### config.mk
export PLATFORM = ihp-sg13g2
export DESIGN_NAME = claa_serial_ctrl
export DESIGN_NICKNAME = d
export VERILOG_FILES = /design/src/rtl/claa_serial_ctrl.sv
export SDC_FILE = /design/constraint.sdc
export NUM_CORES = 1
export LEC_CHECK = 0
export BUFFER_PORTS_ARGS = -buffer_cell sg13g2_buf_1
export CAP_MARGIN = 20
export CORE_UTILIZATION = 40
export DETAILED_ROUTE_END_ITERATION = 6
export PLACE_DENSITY_LB_ADDON = 0.15
export SYNTH_ARGS = -nofsm -noshare
export SYNTH_HDL_FRONTEND = slang
export SYNTH_SLANG_ARGS = --single-unit
### constraint.sdc
create_clock -name clk -period 1.2 [get_ports clk]
set_input_delay 0.06 -clock clk [delete_from_list [all_inputs] [get_ports clk]]
set_output_delay 0.06 -clock clk [all_outputs]
set_load 0.03 [all_outputs]
### src/rtl/claa_serial_ctrl.sv
// Nibble-serial multi-precision add/subtract sequencer driving an external
// 4-bit carry-lookahead adder one slice per cycle, LSB nibble first.
module claa_serial_ctrl #(
    parameter int WIDTH = 16  // multiple of 4, >= 8
) (
    input  logic             clk,
    input  logic             rst_n,
    input  logic             in_valid,
    output logic             in_ready,
    input  logic [WIDTH-1:0] op_a,
    input  logic [WIDTH-1:0] op_b,
    input  logic             sub,
    output logic             out_valid,
    input  logic             out_ready,
    output logic [WIDTH-1:0] sum,
    output logic             cout,
    output logic             ovf,
    output logic [3:0]       cla_a,
    output logic [3:0]       cla_b,
    output logic             cla_cin,
    input  logic [3:0]       cla_s,
    input  logic             cla_c3,
    input  logic             cla_c4
);

    localparam int NIBBLES = WIDTH / 4;
    localparam int IDX_W   = (NIBBLES > 1) ? $clog2(NIBBLES) : 1;
    localparam logic [IDX_W-1:0] LAST_IDX = IDX_W'(NIBBLES - 1);

    typedef enum logic [1:0] {IDLE, RUN, DONE} state_t;

    state_t             state;
    logic [WIDTH-1:0]   a_reg;
    logic [WIDTH-1:0]   b_reg;
    logic               carry;
    logic [IDX_W-1:0]   idx;

    // Slice offset is idx*4; concatenation keeps the select width explicit.
    logic [IDX_W+1:0]   bit_ofs;
    assign bit_ofs = {idx, 2'b00};

    // in_ready is held low while reset is asserted so every output reads 0.
    assign in_ready  = rst_n && (state == IDLE);
    assign out_valid = (state == DONE);

    // The claa is combinational, so the slice is presented in the same cycle.
    assign cla_a   = (state == RUN) ? a_reg[bit_ofs +: 4] : 4'h0;
    assign cla_b   = (state == RUN) ? b_reg[bit_ofs +: 4] : 4'h0;
    assign cla_cin = (state == RUN) ? carry : 1'b0;

    // NOTE: every register, including the operand latches, is cleared by the
    // async reset so an aborted operation leaves no trace behind.
    always_ff @(posedge clk or negedge rst_n) begin
        if (!rst_n) begin
            state <= IDLE;
            a_reg <= '0;
            b_reg <= '0;
            carry <= 1'b0;
            idx   <= '0;
            sum   <= '0;
            cout  <= 1'b0;
            ovf   <= 1'b0;
        end else begin
            unique case (state)
                IDLE: begin
                    if (in_valid) begin
                        a_reg <= op_a;
                        // Subtraction is A + ~B + 1: invert B here, inject the +1 as carry-in.
                        b_reg <= sub ? ~op_b : op_b;
                        carry <= sub;
                        idx   <= '0;
                        sum   <= '0;
                        cout  <= 1'b0;
                        ovf   <= 1'b0;
                        state <= RUN;
                    end
                end
                RUN: begin
                    sum[bit_ofs +: 4] <= cla_s;
                    carry <= cla_c4;
                    idx   <= idx + 1'b1;
                    if (idx == LAST_IDX) begin
                        cout  <= cla_c4;
                        ovf   <= cla_c3 ^ cla_c4;
                        state <= DONE;
                    end
                end
                DONE: begin
                    if (out_ready) state <= IDLE;
                end
                default: state <= IDLE;
            endcase
        end
    end

endmodule
### ihp-sg13g2_excerpts/config.mk
# Excerpt of ihp-sg13g2/config.mk
# A value set with ?= is a default, which the design's own settings replace.
export DONT_USE_CELLS += \
sg13g2_lgcp_1 \
sg13g2_sighold \
sg13g2_slgcp_1 \
sg13g2_dfrbp_2
export IO_PLACER_V ?= Metal2
export IO_PLACER_H ?= Metal3
export CORE_MARGIN ?= 17.5
export PLACE_DENSITY ?= 0.65
export MIN_ROUTING_LAYER    ?= Metal2
export MAX_ROUTING_LAYER    ?= Metal5
### ihp-sg13g2_excerpts/tech.lef
# Excerpt of ihp-sg13g2/lef/sg13g2_tech.lef
LAYER Metal1
  TYPE ROUTING ;
  DIRECTION HORIZONTAL ;
  PITCH 0.42 ;
  WIDTH 0.16 ;
END Metal1
LAYER Metal2
  TYPE ROUTING ;
  DIRECTION VERTICAL ;
  PITCH 0.48 ;
  WIDTH 0.20 ;
END Metal2
LAYER Metal3
  TYPE ROUTING ;
  DIRECTION HORIZONTAL ;
  PITCH 0.42 ;
  WIDTH 0.20 ;
END Metal3
LAYER Metal4
  TYPE ROUTING ;
  DIRECTION VERTICAL ;
  PITCH 0.48 ;
  WIDTH 0.20 ;
END Metal4
LAYER Metal5
  TYPE ROUTING ;
  DIRECTION HORIZONTAL ;
  PITCH 0.42 ;
  WIDTH 0.20 ;
END Metal5
# Excerpt of ihp-sg13g2/lef/sg13g2_stdcell.lef
SITE CoreSite
  CLASS CORE ;
  SIZE 0.48 BY 3.78 ;
END CoreSite
### ihp-sg13g2_excerpts/setRC.tcl
# Excerpt of ihp-sg13g2/setRC.tcl
# Resistance in kohm and capacitance in pF, per um of wire. Final timing uses extracted values instead.
set_layer_rc -layer Metal2 -resistance 2.53519E-03 -capacitance 1.69121E-04
set_layer_rc -layer Metal3 -resistance 1.54329E-03 -capacitance 1.82832E-04
set_layer_rc -layer Metal4 -resistance 6.31424E-04 -capacitance 1.66454E-04
set_layer_rc -layer Metal5 -resistance 6.84051E-04 -capacitance 8.57431E-05
set_wire_rc -signal -resistance 2.07259E-03 -capacitance 1.73072E-04
set_wire_rc -clock -resistance 2.48603E-03 -capacitance 1.44812E-04
### ihp-sg13g2_excerpts/cells.lib
/* Excerpt of the cell library that the flow read, with its values unchanged. Cells: for some kinds
   of gate, the type with the most instances after synthesis (run 1). Some cells of the worst setup
   path after synthesis (run 1) are included. Delay tables are given for some arcs of that path, cut
   to the rows and columns near its slews and loads. Where several tables fit an arc's edges, the
   slowest sets its delay; tables that set no delay on this path are left out. Further tables are
   examples, with their first few index points only. Other cells, attributes and tables are omitted.
   */
/* ihp-sg13g2/lib/sg13g2_stdcell_typ_1p20V_25C.lib */
library (sg13g2_stdcell_typ_1p20V_25C) {
  delay_model : table_lookup;
  capacitive_load_unit (1,pf);
  leakage_power_unit : "1pW";
  time_unit : "1ns";
  voltage_unit : "1V";
  input_threshold_pct_fall : 50;
  input_threshold_pct_rise : 50;
  nom_temperature : 25;
  nom_voltage : 1.2;
  output_threshold_pct_fall : 50;
  output_threshold_pct_rise : 50;
  slew_lower_threshold_pct_fall : 20;
  slew_lower_threshold_pct_rise : 20;
  slew_upper_threshold_pct_fall : 80;
  slew_upper_threshold_pct_rise : 80;
  operating_conditions (sg13g2_stdcell_typ_1p20V_25C) {
    process : 1;
    temperature : 25;
    voltage : 1.2;
  }
  lu_table_template (TIMING_DELAY_7x7ds1) {
    variable_1 : input_net_transition;
    variable_2 : total_output_net_capacitance;
  }
  power_lut_template (passive_POWER_7x1ds1) {
    variable_1 : input_transition_time;
  }
  cell (sg13g2_a22oi_1) {
    area : 10.8486;
    pin (Y) {
      direction : "output";
      function : "!((A1*A2)+(B1*B2))";
      max_capacitance : 0.3;
      timing () {
        related_pin : "B2";
        timing_sense : negative_unate;
        timing_type : combinational;
        when : "(A1 * !A2)";
        cell_rise (TIMING_DELAY_7x7ds1) {
          index_1 ("0.0186, 0.0966");
          index_2 ("0.001, 0.0234");
          values ( \
            "0.0488768, 0.181292", \
            "0.0767183, 0.216653" \
          );
        }
      }
    }
    pin (A1) {
      direction : "input";
      capacitance : 0.00310361;
    }
    pin (A2) {
      direction : "input";
      capacitance : 0.00309569;
    }
    pin (B1) {
      direction : "input";
      capacitance : 0.00303787;
    }
    pin (B2) {
      direction : "input";
      capacitance : 0.00301539;
    }
  }
  cell (sg13g2_buf_4) {
    area : 14.5152;
    pin (X) {
      direction : "output";
      function : "A";
      max_capacitance : 1.2;
      timing () {
        related_pin : "A";
        timing_sense : positive_unate;
        timing_type : combinational;
        cell_fall (TIMING_DELAY_7x7ds1) {
          index_1 ("0.0186, 0.0966");
          index_2 ("0.001, 0.0936");
          values ( \
            "0.0624446, 0.126646", \
            "0.0998451, 0.165055" \
          );
        }
      }
    }
    pin (A) {
      direction : "input";
      capacitance : 0.00370215;
    }
  }
  cell (sg13g2_buf_8) {
    area : 23.5872;
    pin (X) {
      direction : "output";
      function : "A";
      max_capacitance : 2.4;
      timing () {
        related_pin : "A";
        timing_sense : positive_unate;
        timing_type : combinational;
        cell_fall (TIMING_DELAY_7x7ds1) {
          index_1 ("0.0186, 0.0966, 0.174");
          index_2 ("0.001, 0.1872, 0.312");
          values ( \
            "0.0630408, 0.128584, 0.164302", \
            "0.100198, 0.166951, 0.202729", \
            "0.124937, 0.193854, 0.229647" \
          );
        }
      }
    }
    pin (A) {
      direction : "input";
      capacitance : 0.00856578;
    }
  }
  cell (sg13g2_dfrbpq_1) {
    area : 48.9888;
    cell_leakage_power : 510.516;
    pin (Q) {
      direction : "output";
      function : "IQ";
      max_capacitance : 0.3;
      timing () {
        related_pin : "CLK";
        timing_sense : non_unate;
        timing_type : rising_edge;
        cell_fall (TIMING_DELAY_7x7ds1) {
          index_1 ("0.0186, 0.0966");
          index_2 ("0.001, 0.0234, 0.039");
          values ( \
            "0.154285, 0.209118, 0.243731", \
            "0.191894, 0.246853, 0.281603" \
          );
        }
      }
    }
    pin (CLK) {
      direction : "input";
      capacitance : 0.00276968;
      internal_power () {
        rise_power (passive_POWER_7x1ds1) {
          index_1 ("0.0186, 0.0966, 0.174");
          values ( \
            "0.0110468, 0.0106605, 0.0106869" \
          );
        }
      }
    }
    pin (D) {
      direction : "input";
      capacitance : 0.00141962;
    }
    pin (RESET_B) {
      direction : "input";
      capacitance : 0.00508666;
    }
    ff (IQ,IQN) {
      clear : "RESET_B'";
      clocked_on : "CLK";
      next_state : "D";
    }
  }
  cell (sg13g2_mux2_1) {
    area : 18.144;
    cell_leakage_power : 246.339;
    pin (X) {
      direction : "output";
      function : "(!S*A0)+(S*A1)";
      max_capacitance : 0.3;
      timing () {
        related_pin : "S";
        timing_sense : negative_unate;
        timing_type : combinational;
        when : "(A0 * !A1)";
        cell_fall (TIMING_DELAY_7x7ds1) {
          index_1 ("0.174, 0.3294, 0.6408");
          index_2 ("0.001, 0.0234");
          values ( \
            "0.193266, 0.259153", \
            "0.223782, 0.289763", \
            "0.268417, 0.334422" \
          );
        }
      }
    }
    pin (A0) {
      direction : "input";
      capacitance : 0.00278055;
    }
    pin (A1) {
      direction : "input";
      capacitance : 0.00288461;
    }
    pin (S) {
      direction : "input";
      capacitance : 0.00505031;
    }
  }
  cell (sg13g2_nor2b_1) {
    area : 9.072;
    pin (Y) {
      direction : "output";
      function : "!(A+!B_N)";
      max_capacitance : 0.3;
      timing () {
        related_pin : "B_N";
        timing_sense : positive_unate;
        timing_type : combinational;
        cell_fall (TIMING_DELAY_7x7ds1) {
          index_1 ("0.0186, 0.0966");
          index_2 ("0.001, 0.0234");
          values ( \
            "0.0589287, 0.112919", \
            "0.0923238, 0.147495" \
          );
        }
      }
    }
    pin (A) {
      direction : "input";
      capacitance : 0.00292348;
    }
    pin (B_N) {
      direction : "input";
      capacitance : 0.00226593;
    }
  }
  cell (sg13g2_xor2_1) {
    area : 14.5152;
    cell_leakage_power : 184.817;
    pin (X) {
      direction : "output";
      function : "(A^B)";
      max_capacitance : 0.3;
    }
    pin (A) {
      direction : "input";
      capacitance : 0.00574527;
    }
    pin (B) {
      direction : "input";
      capacitance : 0.00513561;
    }
  }
}
== Word level (Yosys, flattened, before mapping) ==
Index checks and enable logic that the tools add are counted.

* Bits in registers: 55
* Bits in latches: 0
* Bits in writable memories: 0
* Memory bits (read-only): 0
* Input bits: 43
* Output and inout bits: 29
* Word-level logic and storage cells: 49
* Memories: 0

* Add/subtract/negate cells: 2
* $mul: 0
* Div/mod/pow operators: 0
* $lt $le $gt $ge: 0
* Equality and inequality tests: 6
* Shift operators: 4
* Mux-type cells: 20
* Bitwise gates (word level): 2
* Reductions and logical operators: 7

{| class="wikitable"
|+ Operator list
! cell !! number
|-
| 16-bit 2-to-1 mux || 2
|-
| 16-bit case mux with 2 select lines || 1
|-
| 16-bit by 5-bit indexed part select with 4-bit output || 2
|-
| 16-bit bitwise mux || 1
|-
| 16-bit NOT || 1
|-
| 4-bit by 6-bit variable shift with 16-bit output (first input constant) || 1
|-
| 4-bit by 6-bit indexed part select with 16-bit output || 1
|-
| 2-bit 2-to-1 mux || 4
|-
| 4-bit 2-to-1 mux || 2
|-
| 4-bit negator with 6-bit output || 1
|-
| 1-bit case mux with 2 select lines || 3
|-
| 2-bit case mux with 3 select lines || 1
|-
| 3-bit AND reduction || 2
|-
| 1-bit 2-to-1 mux || 5
|-
| 2-bit equality test (second input constant) || 2
|-
| 2-bit by 1-bit inequality test with 1-bit output (second input constant) || 2
|-
| 2-bit case mux with 2 select lines || 1
|-
| 2-bit AND reduction || 2
|-
| 2-bit by 1-bit adder with 2-bit output (second input constant) || 1
|-
| 2-bit by 1-bit equality test with 1-bit output (second input constant) || 1
|-
| 2-bit zero test || 1
|-
| 2-bit inequality test (second input constant) || 1
|-
| 2-bit nonzero test || 1
|-
| 1-bit logical AND || 1
|-
| 1-bit XOR || 1
|}

== Longest topological paths before layout ==
Gate-level depths: netlist (run 1).

* Depth in word-level cells: 4
* Depth in mapped cells: 5

== Worst setup path before layout (run 1) ==
OpenSTA, ideal clock, no wires.

* Path type: register to register
* From: register state[0]
* To: register cout
* Library setup time: 122 ps
* Data arrival time: 776 ps
* Required time: 1078 ps
* Setup slack: 301 ps
* Cell stages (with the launch flop): 6
* Clock period less this slack: 899 ps
* Path through: dfrbpq_1 buf_8 nor2b_1 buf_4 a22oi_1 mux2_1

* Longest elaborated chain between the ends: 3
* Elaborated cells on any way between the ends: 7
* Classes of those cells: eq/ne: 3; mux: 1; reduce/logical: 3

{| class="wikitable"
|+ Ends and longest elaborated chain
! element !! line !! source
|-
| start: declaration || 32 || <nowiki>state_t state;</nowiki>
|-
| start signal: assignment || 55 || <nowiki>state <= IDLE;</nowiki>
|-
| start signal: assignment || 75 || <nowiki>state <= RUN;</nowiki>
|-
| start signal: assignment || 85 || <nowiki>state <= DONE;</nowiki>
|-
| 2-bit by 1-bit equality test with 1-bit output or 2-bit zero test (tied branches) || 64 || <nowiki>unique case (state)</nowiki>
|-
| 2-bit by 1-bit inequality test with 1-bit output (no source line), or another cell as far along || - ||
|-
| 3-bit AND reduction (no source line) || - ||
|-
| end signal: assignment || 83 || <nowiki>cout <= cla_c4;</nowiki>
|-
| end: declaration || 16 || <nowiki>output logic cout,</nowiki>
|}

Parallel ways exist; a longest one is shown, timed or not.
A chain may end at the register's enable or synchronous reset.

== Worst setup path in the final report (run 1) ==
* From: register state[0]
* To: output cla_a[1]

* Longest elaborated chain between the ends: 2

{| class="wikitable"
|+ Ends and longest elaborated chain
! element !! line !! source
|-
| 2-bit by 1-bit equality test with 1-bit output || 47 || <nowiki>assign cla_a = (state == RUN) ? a_reg[bit_ofs +: 4] : 4'h0;</nowiki>
|-
| 4-bit 2-to-1 mux || 47 ||
|-
| end: declaration || 18 || <nowiki>output logic [3:0] cla_a,</nowiki>
|}

No other way between the ends.

== Cells and area after synthesis (run 1), for the excerpt's cell types ==
{| class="wikitable"
|+ Cells by type
! cell !! number !! area of all instances (um^2)
|-
| dfrbpq_1 || 55 || 2694.4
|-
| mux2_1 || 46 || 834.6
|-
| xor2_1 || 16 || 232.2
|-
| buf_4 || 5 || 72.6
|-
| nor2b_1 || 4 || 36.3
|-
| a22oi_1 || 3 || 32.5
|-
| buf_8 || 1 || 23.6
|-
| types not in the excerpt (17) || 84 || 965.3
|-
| total || 214 || 4891.5
|}

== Cell delays on the worst setup path before layout (run 1) ==
OpenSTA, ideal clock, no wires.

* Path type: register to register
* Clock arrival at the launching flip-flop: 0.0000 ns

{| class="wikitable"
|+ Arc by arc
! cell !! arc !! transitions !! input slew (ns) !! output load (pF) !! arc delay (ns)
|-
| dfrbpq_1 || CLK -> Q || rise -> fall || 0.0000 || 0.0084 || 0.1635
|-
| buf_8 || A -> X || fall -> fall || 0.0358 || 0.0260 || 0.0801
|-
| nor2b_1 || B_N -> Y || fall -> fall || 0.0259 || 0.0036 || 0.0682
|-
| buf_4 || A -> X || fall -> fall || 0.0256 || 0.0262 || 0.0833
|-
| a22oi_1 || B2 -> Y || fall -> rise || 0.0349 || 0.0216 || 0.1779
|-
| mux2_1 || S -> X || rise -> fall || 0.2180 || 0.0014 || 0.2032
|}

* Data arrival time: 0.7761 ns
* Required time: 1.0776 ns
* Setup slack: 0.3014 ns

==> results of run 1 <==
## power breakdown
part | internal [W] | total (W) | switching, W
Combinational | 0.00138 | 0.00268 | 0.00130
Sequential | 0.00365 | 0.00395 | 0.000296
Clock | 0.000279 | 0.000647 | 0.000368
## per-stage QoR
stage	hold WS, ns	total power [W]
2_1_floorplan	0.1570	0.006004
3_3_place_gp	0.2507	0.006638
3_5_place_dp	0.2507	0.006649
4_1_cts	0.0007850	0.007334
5_1_grt	0.007005	0.007697
6_report	0.01439	0.007274
## cell usage after synthesis
cell type / number
dfrbpq_1: 55
mux2_1: 46
xor2_1: 16
inv_1: 15
a21oi_1: 13
and2_1: 12
mux4_1: 8
buf_1: 6
o21ai_1: 6
a21o_1: 5
buf_4: 5
and3_1: 4
buf_2: 4
nor2b_1: 4
a22oi_1: 3
nor2_1: 3
nand2_1: 2
buf_8: 1
nand2_2: 1
nand2b_1: 1
nor2_2: 1
nor3_1: 1
or3_1: 1
xnor2_1: 1
## kinds of logic after synthesis
family | Yosys count | share of synthesized area, %
xor gates and xnor gates | 17 | 5.045
buffers and inverters | 31 | 5.267
DFF | 55 | 55.08
muxes | 54 | 23.29
and+or+nand+nor | 30 | 5.824
AOI/OAI and AO/OA | 27 | 5.487
## path summary, 6_finish.rpt
check,startpoint,to,slack [ns],depth (start not counted)
min reg2reg,sum[15]$_DFFE_PN0P_,sum[15]$_DFFE_PN0P_,0.31,1
max in group asynchronous,rst_n,sum[4]$_DFFE_PN0P_,0.67,3
min,out_ready,state[1]$_DFFE_PN0P_,0.01,3
max,state[0]$_DFFE_PN0P_,cla_a[1],0.11,4
max reg2reg,state[1]$_DFFE_PN0P_,a_reg[4]$_DFFE_PN0P_,0.13,4
min in group asynchronous,rst_n,b_reg[9]$_DFFE_PN0P_,0.23,2
## final cells by class
class,count,area (um^2)
fill,662,5746
sequential,55,2698
multi-input combinational,128,1943
timing repair buffer,118,1029
clock buffer,9,130.6
inverter,15,81.65
clock inverter,1,5.443
## critical path, delay by kind of cell (launching register included)
kind                   cells  cell delay (ns)
DFF                        1             0.24
buffers and inverters      2             0.31
and+or+nand+nor            2             0.25
## layer usage
layer	share of wire, %	global-route usage (%)
Metal3	46	9.315
Metal5	0	0
Metal4	0.99	0
Metal2	53	14.89
## what timing repair did
item,CTS,global route
endpoints found under the hold margin,8,8
setup buffers,1,2
setup endpoints to repair,9,9
hold buffers,8,8
gates resized for setup,2,3
==> flow_metrics.env, run 1 <==
export IMPL_preCtsSetupSlack_ns=0.1420
export IMPL_drtPass1Iterations=4
export IMPL_powerDensity_nw_per_um2=1235
export IMPL_finalSetupViolCount=0
export IMPL_drive_above_1_share_pct=6.442
export IMPL_synth_area_top_cells="dfrbpq_1 55%, mux2_1 17%, mux4_1 6.2%"
export IMPL_dieHeight_um=145.6
export IMPL_crit_path_top_delay_cell="dfrbpq_2"
export IMPL_tightest_slew_ns=0.2809
export IMPL_cts_sinks=55
export IMPL_syn2layout_area_growth_pct=20.36
export IMPL_seq_area_frac_synth_pct=55.08
export IMPL_worst_slack_ns=0.1065
export IMPL_fmaxAchievable_mhz=914.5
export IMPL_ys_seq_elements=55
export IMPL_ioPinCount=72
export IMPL_cts_buffer_depth=2
export IMPL_hold_viol_final=0
export IMPL_postSynthCellCount=214
export IMPL_antenna_found_initial=0
export IMPL_max_cap_violations=0
export IMPL_viasPerCell=5.528
export IMPL_ir_worst_vdd_uv=12740
export IMPL_setup_tns_final_ns=0
export IMPL_worst_ep_required_time_ns=1.14
export IMPL_cp_max_fo=8
export IMPL_min_path_type="in -> reg"
export IMPL_slew_limit_headroom_pct=88.80
export IMPL_p_leak_nw=390.6
export IMPL_dp_hpwl_um=6952
export IMPL_drt_iter0_drc=101
export IMPL_wire_per_inst_um=26.73
export IMPL_postPlaceCellArea_um2=5456
export IMPL_cp_end_kind="output port"
export IMPL_dp_cells=297
export IMPL_tapCellCount=0
export IMPL_finalCritPeriodShare_pct=91.13
export IMPL_rsz0062_at_grt="no"
export IMPL_core_area_um2=11630
export IMPL_antenna_left=0
export IMPL_metal4WireLength_um=86
export IMPL_maxSlewViolCount=0
export IMPL_rows=28
export IMPL_status="complete, no violations"
export IMPL_place_gp_congestion=0.4927
export IMPL_stdcell_area_um2=5888
export IMPL_clkTransAtPathRegs_ns=0.05
export IMPL_syn_cell_area_um2=4892
export IMPL_cts_root_buffer="buf_4"
export IMPL_die_x_um=145.6
export IMPL_max_stage_delay_ns=0.24
export IMPL_numCtsBuffers=9
export IMPL_syn_avg_cell_area_um2=22.86
export IMPL_grtUsageTotal_pct=5.884
export IMPL_final_common_cell="buf_1"
export IMPL_post_route_min_period_ns=1.094
export IMPL_worstPathArrival_ns=1.03
export IMPL_metal2_length_um=4640
export IMPL_initial_core_util_pct=42.05
export IMPL_syn_nets=257
export IMPL_grt_max_degree=9
export IMPL_diodes=0
export IMPL_grt_pass1_wl_um=13740
export IMPL_wirelength_um=8713
export IMPL_num_nets_final=370
export IMPL_path_cells="nor2b_2 -> buf_2 -> and2_1 -> buf_1"
export IMPL_criticalPathCategory="reg -> out"
export IMPL_vias=1802
export IMPL_synth_top_cell_area_share_pct=55.08
export IMPL_mostFrequentLayoutCells="95 x buf_1, 53 x dfrbpq_1, 46 x mux2_1"
export IMPL_cts_tree="done"
export IMPL_port_buffers=71
export IMPL_die_area_um2=21200
export IMPL_synth_cell_types=24
export IMPL_metal3_length_um=3986
export IMPL_drv_fanout=0
export IMPL_drc=0
export IMPL_critPathLaunchType="flip-flop"
export IMPL_clock_skew_ns=0.002468
export IMPL_grt_pass1_vias=2048
export IMPL_clk_latency_ns=0.24
export IMPL_synth_top_area_cell="dfrbpq_1"
export IMPL_ys_warn_count=1
export IMPL_cts_max_level=3
export IMPL_fin_cells=326
export IMPL_grt_overflow=0
export IMPL_utilization_pct=50.61
Power figures use the tool's default switching activity.
==> run 2, diff against run 1 <==
--- a/config.mk
+++ b/config.mk
@@ -7,7 +7,7 @@
 export LEC_CHECK = 0
 export BUFFER_PORTS_ARGS = -buffer_cell sg13g2_buf_1
 export CAP_MARGIN = 20
-export CORE_UTILIZATION = 40
+export CORE_UTILIZATION = 54
 export DETAILED_ROUTE_END_ITERATION = 6
 export PLACE_DENSITY_LB_ADDON = 0.15
 export SYNTH_ARGS = -nofsm -noshare
==> run 2 against run 1 <==
Largest cell class unchanged; critical path type unchanged; first-iteration DRC count grew 5.9%; flip-flop and latch count unchanged; power increased by 0.68%; design area hardly changed; clock power is essentially flat; via count is 1.5% higher; sequential share of layout area about the same; highest routed layer is now Metal5; clock-buffer cell count is the same; register-to-register slack got worse by 0.04 ns; die area fell by 20%.
==> flow_metrics.env, run 2 (synthesis gave the netlist of run 1 again) <==
export IMPL_status="complete, no violations"
export IMPL_reg2reg_slack_ns=0.09
export IMPL_port_buffers=71
export IMPL_hold_viol_final=0
export IMPL_drive_above_1_share_pct=7.764
export IMPL_viasPerCell=5.680
export IMPL_rr_worst_depth=4
export IMPL_holdWs_ns=0.01001
export IMPL_critPathLaunchType="flip-flop"
export IMPL_ir_worst_vdd_uv=7352
export IMPL_antenna_left=0
export IMPL_grtUsageTotal_pct=6.972
export IMPL_diodes=0
export IMPL_initial_core_util_pct=57.02
export IMPL_crit_path_top_delay_cell="mux4_1"
export IMPL_dieHeight_um=130.2
export IMPL_drtPass1Iterations=4
export IMPL_mostFrequentLayoutCells="91 x buf_1, 53 x dfrbpq_1, 46 x mux2_1, 16 x inv_1, 16 x xor2_1"
export IMPL_antenna_found_initial=0
export IMPL_grt_pass1_vias=1986
export IMPL_worst_ep_required_time_ns=1.14
export IMPL_max_cap_violations=0
export IMPL_tapCellCount=0
export IMPL_min_path_type="in -> reg"
export IMPL_numCtsBuffers=9
export IMPL_crit_cells=4
export IMPL_die_area_um2=16950
export IMPL_grt_overflow=0
export IMPL_drt_iter0_drc=107
export IMPL_worst_path_buf_inv=2
export IMPL_stdcell_area_um2=5890
export IMPL_clock_skew_ns=0.004016
export IMPL_cpLargestDelayFamily="buffers and inverters"
export IMPL_die_x_um=130.2
export IMPL_grt_pass1_wl_um=13080
export IMPL_crit_end="cla_b[1]"
export IMPL_num_nets_final=366
export IMPL_p_leak_nw=210.7
export IMPL_tightest_slew_ns=0.3052
export IMPL_drc=0
export IMPL_path_cells="buf_4 -> mux4_1 -> and2_1 -> buf_1"
export IMPL_cp_end_kind="output port"
export IMPL_finalSetupViolCount=0
export IMPL_fmaxAchievable_mhz=873.2
export IMPL_r2r_end="a_reg[1]$_DFFE_PN0P_"
export IMPL_cts_max_level=3
export IMPL_powerDensity_nw_per_um2=1244
export IMPL_postPlaceCellArea_um2=5521
export IMPL_clkTransAtPathRegs_ns=0.05
export IMPL_final_common_cell="buf_1"
export IMPL_metal4WireLength_um=107
export IMPL_power_w=0.007324
export IMPL_finalCritPeriodShare_pct=95.44
export IMPL_ioPinCount=72
export IMPL_fin_cells=322
export IMPL_setup_tns_final_ns=0
export IMPL_r2r_start="state[1]$_DFFE_PN0P_"
export IMPL_dp_hpwl_um=6646
export IMPL_place_gp_congestion=0.5065
export IMPL_worstPathArrival_ns=1.09
export IMPL_cts_sinks=55
export IMPL_core_area_um2=8578
export IMPL_clk_latency_ns=0.24
export IMPL_max_stage_delay_ns=0.24
export IMPL_drv_fanout=0
export IMPL_dp_cells=299
export IMPL_cts_tree="done"
export IMPL_wire_per_inst_um=26.94
export IMPL_cts_root_buffer="buf_4"
export IMPL_startpoint="idx[0]$_DFFE_PN0P_"
export IMPL_vias=1829
export IMPL_maxSlewViolCount=0
export IMPL_rows=24
export IMPL_metal3_length_um=3614
export IMPL_slew_limit_headroom_pct=87.83
export IMPL_cp_max_fo=7
export IMPL_grt_max_degree=9
export IMPL_post_route_min_period_ns=1.145
export IMPL_syn2layout_area_growth_pct=20.40
export IMPL_cts_buffer_depth=2
export IMPL_criticalPathCategory="reg -> out"
export IMPL_wirelength_um=8676
export IMPL_metal2_length_um=4945
==> run 2: layer usage <==
layer   vias up  track usage (%)  part of all wire (%)
Metal1     1003                -                     -
Metal2      797            18.28                    57
Metal3       26            10.47                    42
Metal4        3           0.1652                   1.2
Metal5        -                0                 0.092
==> run 2: timing repair <==
| action | CTS | global route |
|---|---|---|
| resized for setup | 4 | 5 |
| endpoints found under the hold margin | 3 | 9 |
| cloned | 0 | 0 |
| endpoints found under the setup margin | 9 | 10 |
| setup buffers | 1 | 0 |
| hold buffers | 3 | 9 |
==> run 2: worst reg2reg max path, delay by kind of cell, from the launching register on <==
family        cells  stage delay [ns]
buf+inv           1             0.23
flops             1             0.25
mux               1             0.18
simple gates      2             0.33
==> run 2: final cells by class <==
type	count	area, um^2
sequential	55	2698
inverter	15	81.65
fill	393	2689
multi-input combinational	128	1943
timing repair buffer	114	1031
clock buffer	9	130.6
clock inverter	1	5.443
==> run 2: worst min-delay path by stage <==
stage	start	endpoint	slack [ns]	cells past startpoint
global route	op_a[5]	a_reg[5]$_DFFE_PN0P_	0.0009	2
floorplan	rst_n	a_reg[0]$_DFFE_PN0P_	0.16	0
finish	op_a[14]	a_reg[14]$_DFFE_PN0P_	0.01	2
global placement	op_a[1]	a_reg[1]$_DFFE_PN0P_	0.25	2
CTS	op_a[0]	a_reg[0]$_DFFE_PN0P_	0.0001	2
detailed placement	op_a[4]	a_reg[4]$_DFFE_PN0P_	0.25	2
==> run 2: report_power, final <==
group          total (W)  switching, W  internal [W]
logic            0.00270       0.00129       0.00141
clock network   0.000646      0.000367      0.000279
registers        0.00397      0.000322       0.00365
total            0.00732       0.00198       0.00534
==> run 2: through the flow <==
step	utilization, %	setup WS, ns
after floorplan	-	0.3014
after global placement	64.36	0.1356
after detailed placement	64.36	0.1192
after CTS	66.75	0.009648
after global routing	68.65	-0.003712
final	68.65	0.05477
==> run 3, diff against run 2 <==
--- a/config.mk
+++ b/config.mk
@@ -5,7 +5,7 @@
 export SDC_FILE = /design/constraint.sdc
 export NUM_CORES = 1
 export LEC_CHECK = 0
-export BUFFER_PORTS_ARGS = -buffer_cell sg13g2_buf_1
+export BUFFER_PORTS_ARGS = -buffer_cell sg13g2_buf_2
 export CAP_MARGIN = 20
 export CORE_UTILIZATION = 54
 export DETAILED_ROUTE_END_ITERATION = 6
==> run 3 against run 2 <==
Design area is 0.68% lower; die area is the same; largest power group unchanged; critical path depth up 1; highest routed layer is now Metal4.
==> flow_metrics.env, run 3 (synthesis gave the netlist of run 1 again) <==
export IMPL_wirelength_um=8382
export IMPL_stdcell_area_um2=5850
export IMPL_postPlaceCellArea_um2=5605
export IMPL_utilization_pct=68.19
export IMPL_vias=1802
export IMPL_rows=24
export IMPL_criticalPathCategory="reg -> out"
export IMPL_grt_overflow=0
export IMPL_grtUsageTotal_pct=6.930
export IMPL_grt_pass1_vias=1993
export IMPL_p_leak_nw=207.9
export IMPL_drive_above_1_share_pct=29.75
export IMPL_diodes=0
export IMPL_min_path_type="in -> reg"
export IMPL_grt_max_degree=9
export IMPL_dp_hpwl_um=6774
export IMPL_finalSetupViolCount=0
export IMPL_initial_core_util_pct=57.02
export IMPL_slew_limit_headroom_pct=88.39
export IMPL_post_route_min_period_ns=1.118
export IMPL_finalCritPeriodShare_pct=93.20
export IMPL_status="complete, no violations"
export IMPL_powerDensity_nw_per_um2=1268
export IMPL_core_area_um2=8578
export IMPL_critPathLaunchType="flip-flop"
export IMPL_maxSlewViolCount=0
export IMPL_drtPass1Iterations=4
export IMPL_worst_ep_required_time_ns=1.14
export IMPL_numCtsBuffers=9
export IMPL_ir_worst_vdd_uv=10200
export IMPL_tightest_slew_ns=0.2912
export IMPL_port_buffers=71
export IMPL_antenna_left=0
export IMPL_max_cap_violations=0
export IMPL_min_path_cells=2
export IMPL_cp_max_fo=8
export IMPL_cp_end_kind="output port"
export IMPL_grtUsagemetal4_pct=0
export IMPL_die_x_um=130.2
export IMPL_cts_root_buffer="buf_4"
export IMPL_viasPerCell=5.703
export IMPL_cts_sinks=55
export IMPL_num_nets_final=360
export IMPL_clock_skew_ns=0.004688
export IMPL_hold_viol_final=0
export IMPL_drt_iter0_drc=121
export IMPL_clkTransAtPathRegs_ns=0.05
export IMPL_worstPathArrival_ns=1.06
export IMPL_ioPinCount=72
export IMPL_rsz0062_at_grt="no"
export IMPL_wire_per_inst_um=26.53
export IMPL_antenna_found_initial=0
export IMPL_grt_pass1_wl_um=13170
export IMPL_metal3_usage_pct=11.23
export IMPL_mostFrequentLayoutCells="78 x buf_2, 54 x dfrbpq_1, 46 x mux2_1, 24 x buf_1"
export IMPL_place_gp_congestion=0.5054
export IMPL_clk_latency_ns=0.23
export IMPL_die_area_um2=16950
export IMPL_cts_max_level=3
export IMPL_dieHeight_um=130.2
export IMPL_tapCellCount=0
export IMPL_drc=0
export IMPL_syn2layout_area_growth_pct=19.58
export IMPL_rr_worst_depth=3
export IMPL_grt_busiest_layer="Metal2"
export IMPL_fmaxAchievable_mhz=894.1
export IMPL_use_metal2_pct=17.24
export IMPL_final_common_cell="buf_2"
export IMPL_cts_buffer_depth=2
export IMPL_setup_tns_final_ns=0
export IMPL_drv_fanout=0
export IMPL_cts_tree="done"
## run 3: worst paths after layout
path / start / slack, ns / end
worst min-delay path: op_a[15] / 0.02 / a_reg[15]$_DFFE_PN0P_
worst min register to register: sum[14]$_DFFE_PN0P_ / 0.32 / sum[14]$_DFFE_PN0P_
worst max-delay path: state[0]$_DFFE_PN0P_ / 0.08 / cla_b[1]
worst max register to register: idx[1]$_DFFE_PN0P_ / 0.16 / ovf$_DFFE_PN0P_
max in group asynchronous: rst_n / 0.73 / b_reg[3]$_DFFE_PN0P_
min in group asynchronous: rst_n / 0.05 / a_reg[6]$_DFFE_PN0P_
## run 3: where the power goes
part	switching (W)	internal, W
clock network	0.000354	0.000279
registers	0.000324	0.00365
logic	0.00129	0.00152
## run 3: layer usage
layer   wire length, um  part of all wire [%]
Metal3             3860                    46
Metal2             4475                    53
Metal4               46                  0.55
Metal5                0                     0
## run 3: worst max-delay path, cell delays in order (launching register included)
cell	delay, ns
dfrbpq_2	0.24
nor2b_2	0.18
buf_1	0.11
buf_1	0.10
and2_1	0.10
buf_2	0.11
## run 3: cell type report
type,instances,area [um^2]
inverters,15,81.65
multi-input cells,128,1943
repair buffers,108,992.5
fillers,412,2729
clock inverters,1,5.443
flip-flops and latches,55,2696
clock buffers,9,130.6
## run 3: stage by stage
stage / hold WS, ns / instances / setup WS [ns] / total power [W]
global route: -0.001394 / 316 / 0.0009315 / 0.007800
finish: 0.01754 / 316 / 0.08157 / 0.007417
global placement: 0.2527 / 301 / 0.2083 / 0.006701
floorplan: 0.1570 / 214 / 0.3014 / 0.006004
detailed placement: 0.2526 / 301 / 0.1726 / 0.006734
CTS: 0.008827 / 311 / 0.001952 / 0.007382
## run 3: repair_timing
action | 4_1_cts | 5_1_grt
hold endpoints to repair | 0 | 3
setup endpoints to repair | 6 | 8
pin swaps | 0 | 0
gates resized for setup | 2 | 7
hold buffers | 0 | 3
setup buffers | 0 | 2
